File: config.mk
export PLATFORM = ihp-sg13g2
export DESIGN_NAME = sccb_cfg_sequencer
export DESIGN_NICKNAME = d
export VERILOG_FILES = /design/src/rtl/sccb_cfg_pkg.sv /design/src/rtl/sccb_delay_timer.sv /design/src/rtl/sccb_cfg_sequencer.sv
export SDC_FILE = /design/constraint.sdc
export NUM_CORES = 1
export LEC_CHECK = 0
export BUFFER_PORTS_ARGS = -buffer_cell sg13g2_buf_2
export CAP_MARGIN = 20
export CORE_AREA = 17 17 154 157
export CTS_BUF_LIST = sg13g2_buf_4
export DETAILED_ROUTE_END_ITERATION = 6
export DIE_AREA = 0 0 171 174
export PLACE_DENSITY_LB_ADDON = 0.25
export SYNTH_ARGS = -nofsm -noshare
export SYNTH_HDL_FRONTEND = slang
export SYNTH_HIERARCHICAL = 1
export SYNTH_SLANG_ARGS = --single-unit
File: constraint.sdc
create_clock -name clk -period 1.5 [get_ports clk]
set_clock_uncertainty 0.15 [all_clocks]
set_input_delay 0.15 -clock clk [delete_from_list [all_inputs] [get_ports clk]]
set_output_delay 0.15 -clock clk [all_outputs]
set_load 0.05 [all_outputs]
File: src/rtl/sccb_cfg_pkg.sv
`default_nettype none
// ============================================================================
// Module   : sccb_cfg_pkg
// Brief    : Shared types and constants for the SCCB configuration sequencer.
// Revision : 1.0 - initial release
// ============================================================================
package sccb_cfg_pkg;

  // Script entry opcodes
  typedef enum logic [1:0] {
    OP_WRITE      = 2'b00,
    OP_READ_CHECK = 2'b01,
    OP_DELAY      = 2'b10,
    OP_END        = 2'b11
  } op_e;

  // Widest supported register address; narrower REG_AW values are
  // zero-extended into this field when an entry is unpacked.
  localparam int REG_AW_MAX = 16;

  typedef struct packed {
    op_e                   op;
    logic [REG_AW_MAX-1:0] regaddr;
    logic [7:0]            data;
    logic [7:0]            mask;
  } entry_t;

  // Error codes reported on o_err_code
  localparam logic [1:0] c_err_none     = 2'b00;
  localparam logic [1:0] c_err_nack     = 2'b01;
  localparam logic [1:0] c_err_mismatch = 2'b10;
  localparam logic [1:0] c_err_overrun  = 2'b11;

  // Sequencer states
  typedef enum logic [3:0] {
    ST_IDLE   = 4'd0,
    ST_FETCH  = 4'd1,
    ST_DECODE = 4'd2,
    ST_REQ    = 4'd3,
    ST_XFER   = 4'd4,
    ST_WAIT   = 4'd5,
    ST_NEXT   = 4'd6,
    ST_DONE   = 4'd7,
    ST_ERROR  = 4'd8
  } state_e;

  // Read-verify: only the bits selected by mask take part in the compare
  function automatic logic check_pass(input logic [7:0] rdata,
                                      input logic [7:0] data,
                                      input logic [7:0] mask);
    return ((rdata & mask) == (data & mask));
  endfunction

endpackage
`default_nettype wire

File: src/rtl/sccb_delay_timer.sv
`default_nettype none
// ============================================================================
// Module   : sccb_delay_timer
// Brief    : Unit-count delay timer. A load captures the unit count, a
//            prescaler divides clk into units, and o_expire pulses once when
//            the count has run out (one cycle after load for a zero count).
// Revision : 1.0 - initial release
// ============================================================================
module sccb_delay_timer #(
  parameter int CNT_W    = 16,
  parameter int UNIT_CYC = 50000
) (
  input  logic             clk,
  input  logic             i_rst,
  input  logic             i_load,
  input  logic [CNT_W-1:0] i_count,
  output logic             o_expire
);

  localparam int PRESC_W = (UNIT_CYC > 1) ? $clog2(UNIT_CYC) : 1;
  localparam logic [PRESC_W-1:0] c_presc_last = PRESC_W'(UNIT_CYC - 1);

  logic [CNT_W-1:0]   r_units;
  logic [PRESC_W-1:0] r_presc;
  logic               r_active;

  // Unit counter only decrements while non-zero, so it can never wrap
  always_ff @(posedge clk) begin
    if (i_rst) begin
      r_units  <= '0;
      r_presc  <= '0;
      r_active <= 1'b0;
    end else if (i_load) begin
      r_units  <= i_count;
      r_presc  <= '0;
      r_active <= 1'b1;
    end else if (r_active) begin
      if (r_units == '0) begin
        r_active <= 1'b0;
      end else if (r_presc == c_presc_last) begin
        r_presc <= '0;
        r_units <= r_units - 1'b1;
      end else begin
        r_presc <= r_presc + 1'b1;
      end
    end
  end

  assign o_expire = r_active && (r_units == '0);

endmodule
`default_nettype wire

File: src/rtl/sccb_cfg_sequencer.sv
`default_nettype none
// ============================================================================
// Module   : sccb_cfg_sequencer
// Brief    : Script-driven SCCB/I2C register configuration sequencer. Fetches
//            entries from a synchronous ROM and issues writes, read-verifies
//            and delays through a byte-level I2C master handshake.
// Revision : 1.0 - initial release
// ============================================================================
module sccb_cfg_sequencer
  import sccb_cfg_pkg::*;
#(
  parameter int         CLK_HZ         = 50000000,
  parameter int         REG_AW         = 16,
  parameter int         SCRIPT_DEPTH   = 128,
  parameter logic [6:0] DEV_ADDR       = 7'h60,
  parameter int         MAX_RETRY      = 3,
  parameter int         DELAY_UNIT_CYC = CLK_HZ / 1000,
  localparam int        AW             = $clog2(SCRIPT_DEPTH),
  localparam int        ENTRY_W        = 2 + REG_AW + 16
) (
  input  logic               clk,
  input  logic               i_rst,
  input  logic               i_start,
  output logic [AW-1:0]      o_rom_addr,
  input  logic [ENTRY_W-1:0] i_rom_data,
  output logic               o_i2c_req,
  input  logic               i_i2c_ready,
  output logic               o_i2c_rw,
  output logic [6:0]         o_i2c_dev,
  output logic [REG_AW-1:0]  o_i2c_reg,
  output logic [7:0]         o_i2c_wdata,
  input  logic               i_i2c_done,
  input  logic               i_i2c_nack,
  input  logic [7:0]         i_i2c_rdata,
  output logic               o_busy,
  output logic               o_done,
  output logic               o_error,
  output logic [1:0]         o_err_code,
  output logic [AW-1:0]      o_err_index
);

  localparam int            RETRY_W    = (MAX_RETRY > 0) ? $clog2(MAX_RETRY + 1) : 1;
  localparam logic [AW-1:0] c_idx_last = AW'(SCRIPT_DEPTH - 1);

  state_e               r_state, w_next;
  entry_t               r_entry, w_rom_entry;
  logic [AW-1:0]        r_idx;
  logic [RETRY_W-1:0]   r_retry;
  logic                 r_done, r_error;
  logic [1:0]           r_err_code;
  logic [AW-1:0]        r_err_index;

  logic                 w_ld_entry, w_tmr_load, w_tmr_expire;
  logic                 w_retry_inc, w_retry_clr, w_idx_inc, w_idx_clr;
  logic                 w_set_err, w_set_done, w_clr_status;
  logic [1:0]           w_err_code;
  logic                 w_pass;

  // Unpack the ROM word into the package entry layout (regaddr zero-extended)
  always_comb begin
    w_rom_entry                      = '0;
    w_rom_entry.op                   = op_e'(i_rom_data[ENTRY_W-1 -: 2]);
    w_rom_entry.regaddr[REG_AW-1:0]  = i_rom_data[16 +: REG_AW];
    w_rom_entry.data                 = i_rom_data[15:8];
    w_rom_entry.mask                 = i_rom_data[7:0];
  end

  assign w_pass = check_pass(i_i2c_rdata, r_entry.data, r_entry.mask);

  sccb_delay_timer #(
    .CNT_W    (REG_AW),
    .UNIT_CYC (DELAY_UNIT_CYC)
  ) u_delay_timer (
    .clk      (clk),
    .i_rst    (i_rst),
    .i_load   (w_tmr_load),
    .i_count  (w_rom_entry.regaddr[REG_AW-1:0]),
    .o_expire (w_tmr_expire)
  );

  // State register
  always_ff @(posedge clk) begin
    if (i_rst) r_state <= ST_IDLE;
    else       r_state <= w_next;
  end

  // Next-state decode and datapath control strobes
  always_comb begin
    w_next       = r_state;
    o_i2c_req    = 1'b0;
    o_busy       = 1'b1;
    w_ld_entry   = 1'b0;
    w_tmr_load   = 1'b0;
    w_retry_inc  = 1'b0;
    w_retry_clr  = 1'b0;
    w_idx_inc    = 1'b0;
    w_idx_clr    = 1'b0;
    w_set_err    = 1'b0;
    w_err_code   = c_err_none;
    w_set_done   = 1'b0;
    w_clr_status = 1'b0;
    case (r_state)
      ST_IDLE: begin
        o_busy = 1'b0;
        if (i_start) begin
          w_idx_clr   = 1'b1;
          w_retry_clr = 1'b1;
          w_next      = ST_FETCH;
        end
      end
      ST_FETCH:  w_next = ST_DECODE;
      ST_DECODE: begin
        w_ld_entry = 1'b1;
        case (w_rom_entry.op)
          OP_WRITE, OP_READ_CHECK: w_next = ST_REQ;
          OP_DELAY: begin
            w_tmr_load = 1'b1;
            w_next     = ST_WAIT;
          end
          default: begin
            w_set_done = 1'b1;
            w_next     = ST_DONE;
          end
        endcase
      end
      ST_REQ: begin
        o_i2c_req = 1'b1;
        if (i_i2c_ready) w_next = ST_XFER;
      end
      ST_XFER: begin
        if (i_i2c_done) begin
          if (i_i2c_nack) begin
            if (r_retry < RETRY_W'(MAX_RETRY)) begin
              w_retry_inc = 1'b1;
              w_next      = ST_REQ;
            end else begin
              w_set_err  = 1'b1;
              w_err_code = c_err_nack;
              w_next     = ST_ERROR;
            end
          end else if ((r_entry.op == OP_READ_CHECK) && !w_pass) begin
            w_set_err  = 1'b1;
            w_err_code = c_err_mismatch;
            w_next     = ST_ERROR;
          end else begin
            w_next = ST_NEXT;
          end
        end
      end
      ST_WAIT: begin
        if (w_tmr_expire) w_next = ST_NEXT;
      end
      ST_NEXT: begin
        w_retry_clr = 1'b1;
        if (r_idx == c_idx_last) begin
          w_set_err  = 1'b1;
          w_err_code = c_err_overrun;
          w_next     = ST_ERROR;
        end else begin
          w_idx_inc = 1'b1;
          w_next    = ST_FETCH;
        end
      end
      ST_DONE, ST_ERROR: begin
        o_busy = 1'b0;
        if (i_start) begin
          w_clr_status = 1'b1;
          w_idx_clr    = 1'b1;
          w_retry_clr  = 1'b1;
          w_next       = ST_FETCH;
        end
      end
      default: begin
        o_busy = 1'b0;
        w_next = ST_IDLE;
      end
    endcase
  end

  // Script index, retry count, latched entry and status registers
  always_ff @(posedge clk) begin
    if (i_rst) begin
      r_idx       <= '0;
      r_retry     <= '0;
      r_entry     <= '0;
      r_done      <= 1'b0;
      r_error     <= 1'b0;
      r_err_code  <= c_err_none;
      r_err_index <= '0;
    end else begin
      if (w_idx_clr)      r_idx <= '0;
      else if (w_idx_inc) r_idx <= r_idx + 1'b1;

      if (w_retry_clr)      r_retry <= '0;
      else if (w_retry_inc) r_retry <= r_retry + 1'b1;

      if (w_ld_entry) r_entry <= w_rom_entry;

      if (w_clr_status) begin
        r_done      <= 1'b0;
        r_error     <= 1'b0;
        r_err_code  <= c_err_none;
        r_err_index <= '0;
      end else if (w_set_err) begin
        r_error     <= 1'b1;
        r_err_code  <= w_err_code;
        r_err_index <= r_idx;
      end else if (w_set_done) begin
        r_done <= 1'b1;
      end
    end
  end

  assign o_rom_addr  = r_idx;
  assign o_i2c_rw    = (r_entry.op == OP_READ_CHECK);
  assign o_i2c_dev   = DEV_ADDR;
  assign o_i2c_reg   = r_entry.regaddr[REG_AW-1:0];
  assign o_i2c_wdata = r_entry.data;
  assign o_done      = r_done;
  assign o_error     = r_error;
  assign o_err_code  = r_err_code;
  assign o_err_index = r_err_index;

endmodule
`default_nettype wire

==> results of run 1 <==
metrics by stage:
stage          setup WS, ps  utilization, %
2_1_floorplan         -21.3               -
3_5_place_dp          -23.0            60.9
3_3_place_gp           31.5            60.9
5_1_grt               -67.2            67.0
4_1_cts                3.03            65.7
6_report               13.4            67.0
repair_timing:
| item | in CTS | in global routing |
|---|---|---|
| gates cloned | 0 | 0 |
| endpoints found under the hold margin | 52 | 0 |
| hold buffers | 36 | 0 |
| resized for setup | 7 | 29 |
| endpoints found under the setup margin | 4 | 27 |
| setup buffers | 0 | 10 |
| pin swaps | 2 | 15 |
cell usage after synthesis (all sizes together):
library cell / n
tiehi: 2
nand3: 16
o21ai: 26
a21o: 5
nor2b: 9
nand3b: 4
inv: 38
or4: 2
and3: 8
xor2: 8
nor3: 23
a221oi: 7
nor4: 16
nor2: 50
or3: 2
or2: 15
tielo: 1
and2: 16
a21oi: 75
xnor2: 5
and4: 16
buf: 70
nand2: 85
nand4: 15
nand2b: 7
dfrbpq: 91
mux2: 14
a22oi: 8
worst reg2reg max path, stage by stage, from the launching register on:
cell,delay (ps)
dfrbpq_1,210
nor2_1,60
and3_2,110
buf_1,70
buf_1,90
a21oi_2,180
buf_4,180
nand4_1,150
mux2_1,160
where the power goes:
part           total (mW)  internal (mW)  switching, mW
registers            3.75           3.64          0.108
clock network       0.956          0.424          0.531
logic                1.78          0.706           1.08
layer usage:
metal | wire length, um | part of all wire, % | GRT usage [%] | up-vias
Metal5 | 4 | 0.020 | 0 | -
Metal4 | 694 | 3.5 | 0 | 2
Metal3 | 7860 | 39 | 12.5 | 164
Metal2 | 11400 | 57 | 24.1 | 2237
Metal1 | - | - | - | 2660
worst paths after layout:
path                                                start                       end  slack [ps]  cells after the start
worst min-delay path                           i_i2c_nack             o_err_code[0]          40                      5
worst max register to register  u_delay_timer/r_units[10]  u_delay_timer/r_presc[3]          10                      8
worst min register to register                    o_error                   o_error         150                      2
worst max-delay path            u_delay_timer/r_units[10]  u_delay_timer/r_presc[3]          10                      8
area by class of cell:
cell class | count | area (um2)
multi-input cells | 432 | 4410
tie cells | 98 | 711
clock buffers | 17 | 247
fillers | 911 | 6120
clock inverters | 5 | 27.2
flip-flops and latches | 91 | 4480
repair buffers | 227 | 2350
inverters | 38 | 207
placed cells by master, fill, tap and decap left out, types with 2 or more instances in the layout:
master / netlist / final
nor3_1: 18 / 14
nand2_1: 85 / 85
buf_1: 53 / 69
xor2_1: 8 / 8
nand4_1: 15 / 15
or4_1: 2 / 2
nor2b_2: 2 / 4
and4_1: 16 / 16
nor4_2: 9 / 13
tielo: 1 / 5
nand3_1: 16 / 16
a21oi_2: 3 / 5
a21oi_1: 72 / 70
dfrbpq_1: 91 / 80
xnor2_1: 5 / 5
mux2_1: 14 / 14
or3_1: 2 / 2
inv_1: 38 / 43
and3_1: 7 / 7
nor4_1: 7 / 3
nor2_1: 49 / 48
a221oi_1: 7 / 7
a22oi_1: 8 / 8
nor2b_1: 7 / 5
dfrbpq_2: 0 / 11
buf_8: 8 / 9
a21o_1: 4 / 4
buf_4: 4 / 22
nor2_2: 1 / 2
o21ai_1: 26 / 26
buf_2: 5 / 108
tiehi: 2 / 93
nand3b_1: 4 / 4
nand2b_1: 7 / 7
or2_1: 15 / 15
nor3_2: 5 / 9
dlygate4sd3_1: 0 / 36
and2_1: 16 / 16
cell families (layout without fill, tap and decap cells):
family / Yosys count / after routing / synth area share [%]
and+or+nand+nor: 284 / 284 / 27.7
AOI/OAI and AO/OA: 121 / 121 / 12.3
buffers and inverters: 108 / 287 / 9.13
DFF: 91 / 91 / 46.1
muxes: 14 / 14 / 2.63
xor gates and xnor gates: 13 / 13 / 1.95
other: 3 / 98 / 0.225
==> reports/metrics.cfg, run 1 <==
[synth]
synth_seq_cells=91
syn_area_mm2=0.00967
synth.top_cell.area_share_pct=46.1
synthTopCellsByArea=dfrbpq_1, a21oi_1, nand2_1
yosysUniqueCellTypes=38
ys_warn_count=4
syn_inst=634
ys_seq_area_share_pct=46.1
avgSynthCellArea_um2=15.3
synth_largest_area_cell=dfrbpq_1

[critical_path]
critical-path-slowest-cell=dfrbpq_1
crit_type=reg2reg
cp_num_buf_inv=3
arrival_ps=1500
worstPathMaxFanout=8
end_kind=register
startpoint_type=register
critPathMaxStageDelay_ps=210
crit_required_ps=1520
cpMostUsedCell=buf_1
cp_top_family=buffers and inverters
path_cells=nor2_1 > and3_2 > buf_1 > buf_1 > a21oi_2 > buf_4 > nand4_1 > mux2_1

[cts]
h-tree-depth=4
path_clk_slew_ps=50
cts_made_buffers=17
tritoncts=built
clock_path_buffers=2
clk_latency_ps=290
cts_sinks=91
cts_root_buffer=buf_4

[floorplan]
n_tap_cell=0
io_pins=100
rows=36
start_util_pct=52.2
die_y_um=174
die_width_um=171
dieArea_mm2=0.0298
coreArea_mm2=0.0186

[placed_design]
finalWeightedCongestion=0.519
dp.cells=840
portBuffers=92
place_area_mm2=0.0113
dp.final_hpwl_um=15300

[route]
vias=5063
via_per_inst=5.58
drtIter0Drc=331
final_antenna_net_count=0
wirelength_um=19900
firstDrtPassIters=4
drcViolationCount=0
wl_per_cell_um=21.9

[sta]
slew_headroom_pct=91.0
worst_slew_pin_slew_ps=224
setup_viol=0
post-route-min-period_ps=1490
rsz0062_at_grt=true
drv_slew=0
finalCritPeriodShare_pct=99.1
max_freq_mhz=673
timing.hold.ws_ps=42.2
fin_setup_tns_ps=0
hold_viol_final=0
fanout_violations=1

[job]
maxCapViolCount=0

[final_layout]
area.growth.synth_to_final_pct=28.5
final_cells=908
layout-drive-gt1-share_pct=20.4
n_antenna_cell=0
design_area_mm2=0.0124
finalNetCount=953

[run_status]
status=finished with violations
violations=max-fanout violations

[pwr]
irDropWorstVdd_mv=6.38
powerDensity_mw_per_mm2=522
cellLeakagePower_nw=455
power.total_mw=6.49

[grt]
grt_overflow_total=0
antenna_found_initial=0
grt_pass1_vias=5036
track_usage_pct=8.85
grt_first_pass_wirelength_um=31200
grt_start_max_net_pins=17

[worst_hold_path]
hp-class=in2reg

Note: power is estimated with default switching activity, not from simulation.
==> inputs of run 2 (changes only) <==
Settings changed: BUFFER_PORTS_ARGS -buffer_cell sg13g2_buf_2 to not set, CORE_AREA 17 17 154 157 to 17 17 141 144, DIE_AREA 0 0 171 174 to 0 0 158 161, DONT_BUFFER_PORTS set to 1, PLACE_DENSITY set to 0.83, PLACE_DENSITY_LB_ADDON 0.25 to not set.
Clock period 1.5 ns to 1.6 ns, I/O delays scaled along.
==> reports/metrics.cfg, run 2 (synthesis results as in run 1) <==
[run_status]
status=finished with violations  ; unchanged
violations=max-fanout violations, negative setup slack  ; was max-fanout violations

[grt]
grt_overflow_total=0  ; unchanged
antenna_found_initial=0  ; unchanged
grt_first_pass_wirelength_um=30600  ; was 31200 um
track_usage_pct=10.3  ; was 8.85%
grt_pass1_vias=4735  ; was 5036
grt_start_max_net_pins=57  ; was 17

[route]
metal3WireLength_um=7510  ; was 7860 um
final_antenna_net_count=0  ; unchanged
drtIter0Drc=402  ; was 331
wl_metal4_um=1080  ; was 694 um
vias=4922  ; was 5063
via_per_inst=6.04  ; was 5.58
firstDrtPassIters=5  ; was 4
wl_metal2_um=11000  ; was 11400 um
top_layer_used=Metal4  ; was Metal5
drcViolationCount=0  ; unchanged
wl_per_cell_um=24.1  ; was 21.9 um
wirelength_um=19600  ; was 19900 um

[sta]
fanout_violations=2  ; was 1
max_freq_mhz=618  ; was 673 MHz
finalCritPeriodShare_pct=101  ; was 99.1%
drv_slew=0  ; unchanged
layout_setup_ws_ps=-18.2  ; was 13.4 ps
worst_slew_pin_slew_ps=331  ; was 224 ps
hold_viol_final=0  ; unchanged
slew_headroom_pct=86.8  ; was 91.0%
rsz0062_at_grt=true  ; unchanged
setup_viol=1  ; was 0
post-route-min-period_ps=1620  ; was 1490 ps
timing.hold.ws_ps=4.20  ; was 42.2 ps

[final_layout]
layout_common_cells=tiehi, dfrbpq_1, nand2_1  ; was buf_2, tiehi, nand2_1
design_area_mm2=0.0115  ; was 0.0124 mm2
n_antenna_cell=0  ; unchanged
multi_input_area_mm2=0.00435  ; was 0.00441 mm2
mostFrequentLayoutCell=tiehi  ; was buf_2
layout-drive-gt1-share_pct=8.96  ; was 20.4%
finalNetCount=860  ; was 953
seq_area_mm2=0.00447  ; was 0.00448 mm2
area.growth.synth_to_final_pct=18.6  ; was 28.5%
fillerInstances=644  ; was 911

[critical_path]
cpMostUsedCell=and4_1  ; was buf_1
arrival_ps=1620  ; was 1500 ps
cp_top_family=simple AND/OR/NAND/NOR gates  ; was buffers and inverters
critical-path-slowest-cell=dfrbpq_1  ; unchanged
end_kind=register  ; unchanged
crit_required_ps=1600  ; was 1520 ps
path_cells=nor3_2 > and3_2 > and4_1 > nand2_1 > and4_1 > a221oi_1 > buf_2 > o21ai_1 > a21oi_1  ; was nor2_1 > and3_2 > buf_1 > buf_1 > a21oi_2 > buf_4 > nand4_1 > mux2_1
cp_num_buf_inv=1  ; was 3
startpoint_type=register  ; unchanged
critPathMaxStageDelay_ps=200  ; was 210 ps
worstPathMaxFanout=4  ; was 8
crit_type=reg2reg  ; unchanged

[pwr]
cellLeakagePower_nw=312  ; was 455 nW
irDropWorstVdd_mv=9.92  ; was 6.38 mV
powerDensity_mw_per_mm2=517  ; was 522 mW/mm2

[floorplan]
die_y_um=161  ; was 174 um
io_pins=100  ; unchanged
coreArea_mm2=0.0154  ; was 0.0186 mm2
dieArea_mm2=0.0254  ; was 0.0298 mm2
start_util_pct=62.9  ; was 52.2%
rows=33  ; was 36
die_width_um=158  ; was 171 um
n_tap_cell=0  ; unchanged

[worst_hold_path]
hp-class=in2reg  ; unchanged

[placed_design]
portBuffers=0  ; was 92
finalWeightedCongestion=0.527  ; was 0.519
dp.final_hpwl_um=14300  ; was 15300 um
place_area_mm2=0.0103  ; was 0.0113 mm2

[cts]
cts_sinks=91  ; unchanged
h-tree-depth=4  ; unchanged
cts_root_buffer=buf_4  ; unchanged
cts_made_buffers=17  ; unchanged
tritoncts=built  ; unchanged
path_clk_slew_ps=50  ; about the same
clock_path_buffers=2  ; unchanged
clk_latency_ps=290  ; about the same

[job]
maxCapViolCount=0  ; unchanged

## run 2: cell types whose count changed in the layout (fill, tap and decap cells not counted), moves of 5 or more
cell           delta
buf_2            -94
buf_1             +5
dlygate4sd3_1     +5
buf_8             -7
## run 2: per-stage QoR
step	worst slack (ps)	utilization [%]	TNS [ps]	total power [mW]	std cells
floorplan	16.8	-	0	4.64	729
global placement	63.0	67.0	0	4.82	737
detailed placement	-60.8	67.0	-107	4.87	737
CTS	8.77	73.1	0	5.84	801
global route	-119	74.5	-457	6.18	815
finish	-18.2	74.5	-18.2	5.93	815
## run 2: cell type report
class                   instances  area share, %
repair buffers                134           12.7
clock inverters                 5          0.237
multi-input cells             432           37.9
clock buffers                  17           2.15
flip-flops and latches         91           39.0
tie cells                      98           6.20
inverters                      38           1.80
## run 2: final timing paths
| check | slack, ps | start | endpoint | cells after the start |
|---|---|---|---|---|
| hold reg to reg | 150 | r_entry[2] | r_entry[2] | 2 |
| setup reg to reg | -20 | u_delay_timer/r_units[7] | r_state[0] | 9 |
| setup / recovery | -20 | u_delay_timer/r_units[7] | r_state[0] | 9 |
| hold / removal | 4 | i_rst | u_delay_timer/r_units[14] | 4 |
## run 2: per-layer routing
metal | up-vias | GRT usage, %
Metal4 | 0 | 0.0873
Metal3 | 206 | 13.9
Metal2 | 2251 | 28.5
Metal1 | 2465 | -
Metal5 | - | 0
## run 2: timing repair
action,in CTS,in global routing
setup buffers,3,11
gates resized for setup,2,23
pin swaps,1,13
setup endpoints to repair,3,44
hold buffers,39,3
endpoints found under the hold margin,68,52
## run 2: power breakdown
group / internal (mW) / switching, mW
clock network: 0.397 / 0.498
logic: 0.526 / 0.832
registers: 3.41 / 0.256
total: 4.34 / 1.59
## run 2: worst min-delay path: stages
cell     delay, ps
or2_1           70
nor3_1          40
nand4_1         50
nand3_1         80
==> inputs of run 3 (changes only) <==
Settings changed: CAP_MARGIN 20 to not set, CTS_BUF_LIST sg13g2_buf_4 to sg13g2_buf_8.
==> reports/metrics.cfg, run 3 (synthesis results as in run 1) <==
[route]
final_antenna_net_count=0  ; unchanged
firstDrtPassIters=5  ; unchanged
wl_per_cell_um=24.6  ; was 24.1 um
wirelength_um=19900  ; was 19600 um
vias=4936  ; was 4922
via_per_inst=6.09  ; was 6.04
drcViolationCount=0  ; unchanged
drtIter0Drc=495  ; was 402

[floorplan]
die_width_um=158  ; unchanged
io_pins=100  ; unchanged
die_y_um=161  ; unchanged
coreArea_mm2=0.0154  ; unchanged
dieArea_mm2=0.0254  ; unchanged
start_util_pct=62.9  ; unchanged
rows=33  ; unchanged
n_tap_cell=0  ; unchanged

[grt]
grt_pass1_vias=4766  ; was 4735
grt_start_max_net_pins=51  ; was 57
grt_overflow_total=0  ; unchanged
grt_first_pass_wirelength_um=31000  ; was 30600 um
antenna_found_initial=0  ; unchanged
track_usage_pct=10.4  ; was 10.3%

[critical_path]
end_kind=register  ; unchanged
critical-path-slowest-cell=dfrbpq_1  ; unchanged
cp_num_buf_inv=1  ; unchanged
crit_required_ps=1540  ; was 1600 ps
worstPathMaxFanout=4  ; unchanged
arrival_ps=1560  ; was 1620 ps
critPathMaxStageDelay_ps=190  ; was 200 ps
path_cells=nor3_2 > and3_2 > and4_1 > nand2_1 > and4_1 > a221oi_1 > buf_2 > o21ai_1 > a21oi_1  ; unchanged
cpMostUsedCell=and4_1  ; unchanged
startpoint_type=register  ; unchanged
crit_type=reg2reg  ; unchanged
cp_top_family=simple AND/OR/NAND/NOR gates  ; unchanged

[sta]
setup_viol=1  ; unchanged
slew_headroom_pct=87.3  ; was 86.8%
layout_setup_ws_ps=-16.4  ; was -18.2 ps
timing.hold.ws_ps=18.0  ; was 4.20 ps
drv_slew=0  ; unchanged
fanout_violations=1  ; was 2
hold_viol_final=0  ; unchanged
post-route-min-period_ps=1620  ; about the same
max_freq_mhz=619  ; was 618 MHz
worst_slew_pin_slew_ps=318  ; was 331 ps
finalCritPeriodShare_pct=101  ; about the same
rsz0062_at_grt=true  ; unchanged

[final_layout]
fillerInstances=638  ; was 644
seq_area_mm2=0.00447  ; unchanged
multi_input_area_mm2=0.00436  ; was 0.00435 mm2
final_cells=810  ; was 815
n_antenna_cell=0  ; unchanged
design_area_mm2=0.0115  ; about the same
layout_common_cells=tiehi, nand2_1, dfrbpq_1  ; was tiehi, dfrbpq_1, nand2_1
area.growth.synth_to_final_pct=19.1  ; was 18.6%
mostFrequentLayoutCell=tiehi  ; unchanged
post-route-util_pct=74.9  ; was 74.5%
layout-drive-gt1-share_pct=9.14  ; was 8.96%
finalNetCount=855  ; was 860

[placed_design]
dp.final_hpwl_um=14300  ; unchanged
dpl_worst_slack_ps=-60.8  ; unchanged
finalWeightedCongestion=0.527  ; unchanged
place_area_mm2=0.0103  ; unchanged
dp.cells=737  ; unchanged
portBuffers=0  ; unchanged

[run_status]
status=finished with violations  ; unchanged
violations=max-fanout violations, negative setup slack  ; unchanged

[pwr]
p_int_mw=4.72  ; was 4.34 mW
powerDensity_mw_per_mm2=554  ; was 517 mW/mm2
cellLeakagePower_nw=312  ; about the same
clockPowerShare_pct=21.3  ; was 15.1%
swShare_pct=26.1  ; was 26.8%
net-switching-power_mw=1.67  ; was 1.59 mW
irDropWorstVdd_mv=10.2  ; was 9.92 mV
sequentialPowerShare_pct=57.7  ; was 62.0%
comb_power_share_pct=21.0  ; was 22.9%

[cts]
h-tree-depth=4  ; unchanged
clk_latency_ps=230  ; was 290 ps
cts_made_buffers=17  ; unchanged
cts_sinks=91  ; unchanged
clock_path_buffers=2  ; unchanged
cts_root_buffer=buf_8  ; was buf_4
path_clk_slew_ps=30  ; was 50 ps
tritoncts=built  ; unchanged

[worst_hold_path]
hp-class=in2reg  ; unchanged

[job]
maxCapViolCount=0  ; unchanged

run 3: worst paths after layout:
kind	cells after the start	slack, ps	from	endpoint
setup / recovery	9	-20	u_delay_timer/r_units[7]	r_state[0]
hold / removal	2	20	i_rst	o_rom_addr[1]
setup reg to reg	9	-20	u_delay_timer/r_units[7]	r_state[0]
hold reg to reg	2	150	r_entry[2]	r_entry[2]
run 3: per-layer routing:
metal | GRT usage, % | wire length, um | part of all wire, % | up-vias
Metal5 | 0 | 11 | 0.055 | -
Metal2 | 29.0 | 11300 | 57 | 2238
Metal4 | 0.262 | 1140 | 5.7 | 2
Metal1 | - | - | - | 2460
Metal3 | 14.0 | 7450 | 37 | 236
run 3: power groups by stage:
| stage | registers (mW) | logic [mW] | clock network, mW |
|---|---|---|---|
| detailed placement | 3.70 | 1.17 | 0 |
| floorplan | 3.54 | 1.11 | 0 |
| global placement | 3.70 | 1.13 | 0 |
| global route | 3.70 | 1.47 | 1.46 |
| CTS | 3.68 | 1.27 | 1.38 |
| finish | 3.68 | 1.34 | 1.36 |
run 3: area by class of cell:
type / count / area share (%)
clock buffers: 17 / 3.48
clock inverters: 5 / 0.236
inverters: 38 / 1.80
multi-input cells: 432 / 37.8
flip-flops and latches: 91 / 38.8
tie cells: 98 / 6.17
repair buffers: 129 / 11.7
run 3: what timing repair did:
action	in CTS	in global routing
hold endpoints to repair	52	0
hold buffers	37	0
endpoints found under the setup margin	4	46
pin swaps	1	11
setup buffers	3	3
resized for setup	3	24
run 3: through the flow:
step | TNS [ps] | total power, mW
detailed placement | -107 | 4.87
global route | -415 | 6.63
CTS | 0 | 6.32
finish | -16.4 | 6.39
floorplan | 0 | 4.64
global placement | 0 | 4.82
